===== src/rtl/keypad_emulator.sv =====
// rtl/keypad_emulator.sv - 3x4 matrix keypad model driving row lines from a timed key command
// Optional contact bounce: define KEYPAD_EMU_BOUNCE_EN.
module keypad_emulator #(
    parameter int PRESS_CYC  = 1_000_000,
    parameter int GAP_CYC    = 1_000_000,
    parameter int BOUNCE_CYC = 50_000
) (
    input  logic       clk,
    input  logic       rst_n,
    input  logic [2:0] col,
    input  logic       cmd_valid,
    input  logic [3:0] cmd_key,
    output logic       cmd_ready,
    output logic [3:0] row,
    output logic       busy,
    output logic       done,
    output logic       err
);

    if (PRESS_CYC < 1 || PRESS_CYC > 24'hFFFFFF || GAP_CYC < 1 || GAP_CYC > 24'hFFFFFF ||
        BOUNCE_CYC < 1 || BOUNCE_CYC > 24'hFFFFFF) begin : g_param_check
        $error("keypad_emulator: phase lengths must be 1 .. 2^24-1");
    end

`ifdef KEYPAD_EMU_BOUNCE_EN
    typedef enum logic [2:0] {S_IDLE, S_BOUNCE_ON, S_HOLD, S_BOUNCE_OFF, S_GAP} state_t;
    localparam logic [23:0] BOUNCE_LOAD = 24'(BOUNCE_CYC - 1);
`else
    typedef enum logic [1:0] {S_IDLE, S_HOLD, S_GAP} state_t;
`endif

    localparam logic [23:0] PRESS_LOAD = 24'(PRESS_CYC - 1);
    localparam logic [23:0] GAP_LOAD   = 24'(GAP_CYC - 1);

    state_t      state;
    logic [23:0] cnt;
    logic [1:0]  key_row;
    logic [1:0]  key_col;
    logic        done_q;
    logic        err_q;
    logic        contact;
    logic        col_sel;
    logic        cnt_zero;
    logic        key_ok;
    logic [1:0]  dec_row;
    logic [1:0]  dec_col;

    assign cnt_zero = (cnt == 24'd0);
    assign key_ok   = (cmd_key < 4'd12);
    assign dec_row  = 2'(cmd_key / 4'd3);
    assign dec_col  = 2'(cmd_key % 4'd3);

`ifdef KEYPAD_EMU_BOUNCE_EN
    logic [7:0] lfsr;

    // x^8+x^6+x^5+x^4+1; advances only while chattering so patterns repeat after reset
    always_ff @(posedge clk or negedge rst_n) begin
        if (!rst_n) begin
            lfsr <= 8'hA5;
        end else if (state == S_BOUNCE_ON || state == S_BOUNCE_OFF) begin
            lfsr <= {lfsr[6:0], lfsr[7] ^ lfsr[5] ^ lfsr[4] ^ lfsr[3]};
        end
    end
`endif

    always_ff @(posedge clk or negedge rst_n) begin
        if (!rst_n) begin
            state   <= S_IDLE;
            cnt     <= 24'd0;
            key_row <= 2'd0;
            key_col <= 2'd0;
            done_q  <= 1'b0;
            err_q   <= 1'b0;
        end else begin
            done_q <= 1'b0;
            err_q  <= 1'b0;
            case (state)
                S_IDLE: begin
                    if (cmd_valid) begin
                        if (key_ok) begin
                            key_row <= dec_row;
                            key_col <= dec_col;
`ifdef KEYPAD_EMU_BOUNCE_EN
                            state   <= S_BOUNCE_ON;
                            cnt     <= BOUNCE_LOAD;
`else
                            state   <= S_HOLD;
                            cnt     <= PRESS_LOAD;
`endif
                        end else begin
                            err_q <= 1'b1;
                        end
                    end
                end
`ifdef KEYPAD_EMU_BOUNCE_EN
                S_BOUNCE_ON: begin
                    if (cnt_zero) begin
                        state <= S_HOLD;
                        cnt   <= PRESS_LOAD;
                    end else begin
                        cnt <= cnt - 24'd1;
                    end
                end
                S_HOLD: begin
                    if (cnt_zero) begin
                        state <= S_BOUNCE_OFF;
                        cnt   <= BOUNCE_LOAD;
                    end else begin
                        cnt <= cnt - 24'd1;
                    end
                end
                S_BOUNCE_OFF: begin
                    if (cnt_zero) begin
                        state <= S_GAP;
                        cnt   <= GAP_LOAD;
                    end else begin
                        cnt <= cnt - 24'd1;
                    end
                end
`else
                S_HOLD: begin
                    if (cnt_zero) begin
                        state <= S_GAP;
                        cnt   <= GAP_LOAD;
                    end else begin
                        cnt <= cnt - 24'd1;
                    end
                end
`endif
                S_GAP: begin
                    if (cnt_zero) begin
                        state  <= S_IDLE;
                        done_q <= 1'b1;
                    end else begin
                        cnt <= cnt - 24'd1;
                    end
                end
                default: begin
                    state <= S_IDLE;
                    cnt   <= 24'd0;
                end
            endcase
        end
    end

    always_comb begin
        contact = 1'b0;
        case (state)
            S_HOLD:       contact = 1'b1;
`ifdef KEYPAD_EMU_BOUNCE_EN
            S_BOUNCE_ON:  contact = lfsr[0];
            S_BOUNCE_OFF: contact = lfsr[0];
`endif
            default:      contact = 1'b0;
        endcase
    end

    // Live column path: the switch connects row to column with no clocking
    always_comb begin
        col_sel = col[2];
        case (key_col)
            2'd0:    col_sel = col[0];
            2'd1:    col_sel = col[1];
            default: col_sel = col[2];
        endcase
    end

    assign row       = (contact & col_sel) ? (4'b0001 << key_row) : 4'b0000;
    assign cmd_ready = (state == S_IDLE);
    assign busy      = !cmd_ready;
    assign done      = done_q;
    assign err       = err_q;

endmodule


===== config.mk =====
export PLATFORM = asap7
export DESIGN_NAME = keypad_emulator
export DESIGN_NICKNAME = d
export VERILOG_FILES = /design/src/rtl/keypad_emulator.sv
export SDC_FILE = /design/constraint.sdc
export NUM_CORES = 1
export LEC_CHECK = 0
export BUFFER_PORTS_ARGS = -buffer_cell BUFx3_ASAP7_75t_R
export CORE_MARGIN = 2
export CORE_UTILIZATION = 40
export CORNER = BC
export DETAILED_ROUTE_END_ITERATION = 12
export GPL_TIMING_DRIVEN = 0
export HOLD_SLACK_MARGIN = 5.0
export PLACE_DENSITY = 0.65
export SETUP_SLACK_MARGIN = 50.0
export SLEW_MARGIN = 5
export SYNTH_ARGS = -nofsm -noshare
export SYNTH_HDL_FRONTEND = slang
export SYNTH_SLANG_ARGS = --single-unit

===== constraint.sdc =====
# times in ps, capacitances in fF
create_clock -name clk -period 255 [get_ports clk]
set_input_delay 38.25 -clock clk [delete_from_list [all_inputs] [get_ports clk]]
set_output_delay 38.25 -clock clk [all_outputs]
set_load 0.5 [all_outputs]

==> Yosys cells after proc, flatten, opt, wreduce, memory -nomap -nowiden <==
Cells that the tools add are included.
{ "classes": {"add_sub_neg": 1, "div_mod_pow": 2, "magnitude_cmp": 1, "n_eq_ne": 8, "n_shift": 1, "mux": 18, "n_bitwise": 1, "reduce_logical": 7} }
{ "ops": {"columns": ["operator", "count"], "rows": [
  ["24-bit two-way mux", 4],
  ["24-bit case mux with 3 select lines", 1],
  ["24-bit logical NOT", 1],
  ["24-bit by 1-bit subtractor with 24-bit output (second input constant)", 1],
  ["2-bit two-way mux", 4],
  ["2-bit != test (second input constant)", 4],
  ["1-bit two-way mux", 6],
  ["2-bit case mux with 3 select lines", 1],
  ["3-bit AND reduction", 2],
  ["4-bit by 2-bit divider with 4-bit output (second input constant)", 1],
  ["2-bit by 1-bit equality test with 1-bit output (second input constant)", 2],
  ["2-bit logical NOT", 2],
  ["4-bit < comparator (second input constant)", 1],
  ["4-bit by 2-bit modulo with 4-bit output (second input constant)", 1],
  ["4-bit two-way mux", 1],
  ["4-bit AND reduction", 1],
  ["1-bit by 2-bit << shifter with 4-bit output (first input constant)", 1],
  ["2-bit equality test (second input constant)", 1],
  ["2-bit by 1-bit != test with 1-bit output (second input constant)", 1],
  ["1-bit case mux with 2 select lines", 1],
  ["1-bit AND", 1],
  ["1-bit logical NOT", 1]
]} }
{ "word_totals": {"register_bits": 32, "input_bits": 10, "output_inout_bits": 8, "word_cells": 45} }

==> Longest topological paths before layout <==
{ "depth": {"ltp_word": 4, "mapped_depth": 8, "depth_no_buf": 5} }

==> Worst setup path after synthesis <==
No wires, ideal clock.
{ "synth_path": {"path_type": "register to register", "start": "reg cnt[1]", "end": "reg cnt[22]", "setup_time_ps": 14.8, "arrival_time_ps": 200.9, "required_ps": 240.2, "setup_slack_ps": 39.3, "path_stages_with_launch": 8, "n_path_buf": 2, "synth_period_minus_slack_ps": 215.7, "cell_sequence": "DFFASRHQNx1 -> AND5x2 -> AND3x1 -> BUFx3 -> AO31x2 -> BUFx6f -> OR5x1 -> AND3x2"} }
{ "synth_between": {"elab_chain_len": 3, "elab_cells_between_ends": 7, "classes_between": "1 x add/sub; 1 x eq/ne; 3 x mux; 2 x reduce/logical"} }
{ "synth_rtl": {"columns": ["item", "line", "source"], "rows": [
  ["start: declaration", "36", "logic [23:0] cnt;"],
  ["start signal: assignment", "126", "cnt <= cnt - 24'd1;"],
  ["start signal: assignment", "135", "cnt <= cnt - 24'd1;"],
  ["24-bit by 1-bit subtractor with 24-bit output / 24-bit logical NOT (equally long branches)", "126, 135, 48", null],
  ["24-bit two-way mux (tied with other cells)", "131", "if (cnt_zero) begin"],
  ["24-bit case mux with 3 select lines / 3-bit AND reduction (equally long branches)", null, null]
]} }
Several ways; a longest one is shown, not always the timed one. The select of a mux whose other input is x is not followed.
A chain may end at the register's enable or synchronous reset.

==> Worst setup path after layout <==
{ "layout_path": {"start": "reg key_col[0]", "end": "out row[2]"} }
{ "layout_between": {"elab_chain_len": 4, "elab_cells_between_ends": 5, "classes_between": "1 x eq/ne; 2 x mux; 1 x bitwise; 1 x reduce/logical"} }
{ "layout_rtl": {"columns": ["item", "line", "source"], "rows": [
  ["start: declaration", "38", "logic [1:0] key_col;"],
  ["start signal: assignment", "82", "key_col <= dec_col;"],
  ["2-bit by 1-bit equality test with 1-bit output / 2-bit logical NOT (equally long branches)", "161", "case (key_col)"],
  ["1-bit case mux with 2 select lines (*)", "161", null],
  ["1-bit AND (*)", "168", "assign row = (contact & col_sel) ? (4'b0001 << key_row) : 4'b0000;"],
  ["4-bit two-way mux (*)", "168", null],
  ["end: declaration", "14", "output logic [3:0] row,"]
]} }
Mark *: on every way between the ends. The rest lies on a longest branch, timed or not.

==> metrics.md <==
| Metric | Value |
|---|---|
| Reg2reg path depth | 7 |
| Combinational share of power | 0.407 |
| Synthesis-to-layout area growth | 30.15% |
| Mapped cell area | 31.58 sq um |
| M2 wire length | between 200 and 300 microns |
| Clock latency on the worst-skew pair | ~38 ps |
| Reg clk slew, reported paths | 25 ps |
| Yosys warnings | 1 |
| Vias/cell | about 6.6 |
| Distinct cells, synth | 31 |
| Final worst-path cycle share | 0.8610 |
| Largest net degree at the start of global routing | 33 |
| Sequential cell area | 12.13 sq um |
| #FFs+latches synth | 32 |
| Clk root buf | BUFx2 |
| Die height | between 10 and 15 microns |
| CTS tree | built |
| DRT Pass-1 Iters | 4 |
| Share of cells above drive strength 1 | 0.3700 |
| CP required | 217 ps |
| Minimum clock period | between 200 and 250 ps |
| Relative slew slack | 0.7671 |
| Flop pwr share | 0.362 |
| Hold WC Path Type | primary input to async pin |
| Starting Density | 0.4153 |
| CTS buffer count | 5 |
| Vias post-DR | ~2,600 |
| Routed M3 length | roughly 350 microns |
| Synthesized instance count | between 200 and 250 |
| Vias in the first global route | between 2,000 and 2,500 |
| PortBufs | 15 |
| Mean Syn Cell Area | between 0.1 and 0.15 sq um |
| Share of the synthesized area in the top cell type | 0.3841 |
| Static Leak | 25.58 nW |
| Placer Congestion | approximately 0.54 |
| Final hold vios | 0 |
| Outcome | finished, final reports clean |
| First DRT Iteration DRCs | 97 |
| Total grt overflow | 0 |
| Bufs on Longest Clock Path | 2 |
| Peak VDD IR | 2.314 mV |
| WHS | approximately 5.2 ps |
| Wirelength per Cell | 1.747 microns |
| Critical Path Fanout Max | 4 |
| Commonest non-fill, non-tap cell in the layout | BUFx3 |
| Setup crit end kind | output pin |
| Dominant cell type by area after synthesis | DFFASRHQNx1 |
| Register area share after synthesis | 0.3841 |
| RSZ-0062 raised after global routing | true |
| P_int | 0.3537 mW |
| Diode count | 0 |
| Setup TNS | 0 ps |
| H-tree depth | 2 |
| Final Util | 0.5405 |
| DRC | 0 |
| Worst Skew | 3.651 ps |
| Routed Antenna Nets | 0 |
| Core Region | 76.05 sq um |
| Worst EP arrival | 181 ps |
| I/O Pins | 18 |
| Post-Route WL | ~700 microns |
| Asr flop ratio synth | 1.000 |
| Psw | between 0.15 and 0.2 mW |
| Synth top area cells | DFFASRHQNx1 (38%), AND3x1 (5.5%), OA211x2 (5.5%), INVx1 (4.6%), AOI21x1 (4.4%) |
| Die ar. | approximately 170 sq um |
| Maxcap violations | 0 |
| Nets | about 340 |
| Wire length on M4 | just over 60 microns |
| Setup Viol. Count Final | 0 |
| Ys flop type | DFFASRHQNx1 |
| Max-slew violation count | 0 |
| Switch share | 0.3584 |
| Die W | between 10 and 15 microns |
| Filler Cells Inserted | 405 |
| Critical path class | flop to output pin |
| Most frequent cells in the layout | BUFx3 (45), DFFASRHQNx1 (32), TIEHIx1 (32) |
| Worst Max-Slew Pin Slew | between 70 and 80 ps |
| CP Launch Type | flop |
| Post-DP HPWL | roughly 460 microns |
| Clock sinks | 32 |
| FMAX | 4555 MHz |
| Pwr dens | ~13,000 nW/um^2 |
| Row count | 32 |
| Multi-input gate area | about 17 sq um |
| GRT Total Usage | 0.04952 |
| Global-route wire length before repair | 1090 microns |
| Highest metal used | M5 |
| Clk pwr share | 0.232 |
synthesized netlist by cell type, types with 2 or more instances:
library cell	instances
INVx1	33
DFFASRHQNx1	32
AND3x1	20
NAND2x1	15
OA211x2	15
OR3x1	15
AOI21x1	12
OA21x2	12
OAI21x1	12
AND4x1	10
AND2x2	9
AO21x1	9
OR4x1	8
BUFx2	7
NOR2x1	5
BUFx3	3
NAND3x1	3
OR2x2	3
AND5x1	2
BUFx6f	2
NOR3x1	2
OR5x1	2
power groups by stage:
stage	clock network, mW	logic (mW)	registers (mW)
after global placement	0	0.169	0.214
after global routing	0.134	0.235	0.201
final	0.128	0.224	0.199
after detailed placement	0	0.170	0.214
after CTS	0.128	0.212	0.200
after floorplan	0	0.135	0.211
area by class of cell:
| class | count | share of cell area |
|---|---|---|
| clock buffer | 7 | 0.01632 |
| tap | 64 | 0.04541 |
| clock inverter | 1 | 0.001774 |
| sequential | 32 | 0.2951 |
| tie | 32 | 0.03405 |
| timing repair buffer | 48 | 0.1093 |
| inverter | 33 | 0.03689 |
| multi-input combinational | 161 | 0.4221 |
| buffer | 13 | 0.03902 |
final timing paths:
path,start,end,slack (ps)
setup / recovery,key_col[0],row[2],35
hold / removal,rst_n,cnt[6],5
setup reg to reg,cnt[4],cnt[22],43
hold reg to reg,key_row[0],key_row[0],46
max in group asynchronous,rst_n,cnt[19],232
min in group clk,cmd_key[0],key_col[0],21
metal layers:
layer  GRT usage  vias to the layer above
M1             -                      988
M2        0.1106                     1414
M3        0.1039                      144
M4       0.01322                       18
M5       0.01084                        0
M6             0                        0
M7             0                        -
critical path: stages (launching register included):
cell and delay (ps):
DFFASRHQNx1 50, NAND2x1 7, OA211x2 25, INVx1 6, OA211x2 23, AND3x1 19, BUFx3 12
sequential cells by signal (all words and copies together) (netlist names):
name     cells
key_row      2
cnt         24
state        2
done         1
key_col      2
err          1
through the flow:
stage                     total power, mW  setup WS (ps)  area [sq um]  std cells
final                              0.5513          35.44         41.10        391
after detailed placement           0.3842          26.24         36.11        350
after global routing               0.5698          31.29         41.10        391
after floorplan                    0.3460          41.54         32.94        271
after CTS                          0.5405          36.28         39.70        382
after global placement             0.3823          27.10         36.11        350
timing repair:
| item | in CTS | in global routing |
|---|---|---|
| setup buffers | 23 | 7 |
| pin swaps | 5 | 9 |
| hold buffers | 0 | 0 |
| gates cloned | 1 | 2 |
| setup endpoints to repair | 31 | 26 |
| endpoints found under the hold margin | 0 | 0 |
| gates resized for setup | 20 | 13 |
cell families after synthesis:
| group | after synthesis | synth area share |
|---|---|---|
| simple gates | 96 | 0.2964 |
| compound gates | 64 | 0.2299 |
| buf+inv | 46 | 0.08310 |
| flops | 32 | 0.3841 |
| xor+xnor | 1 | 0.005078 |
| other cells | 1 | 0.001385 |
Power figures use the tool's default switching activity.
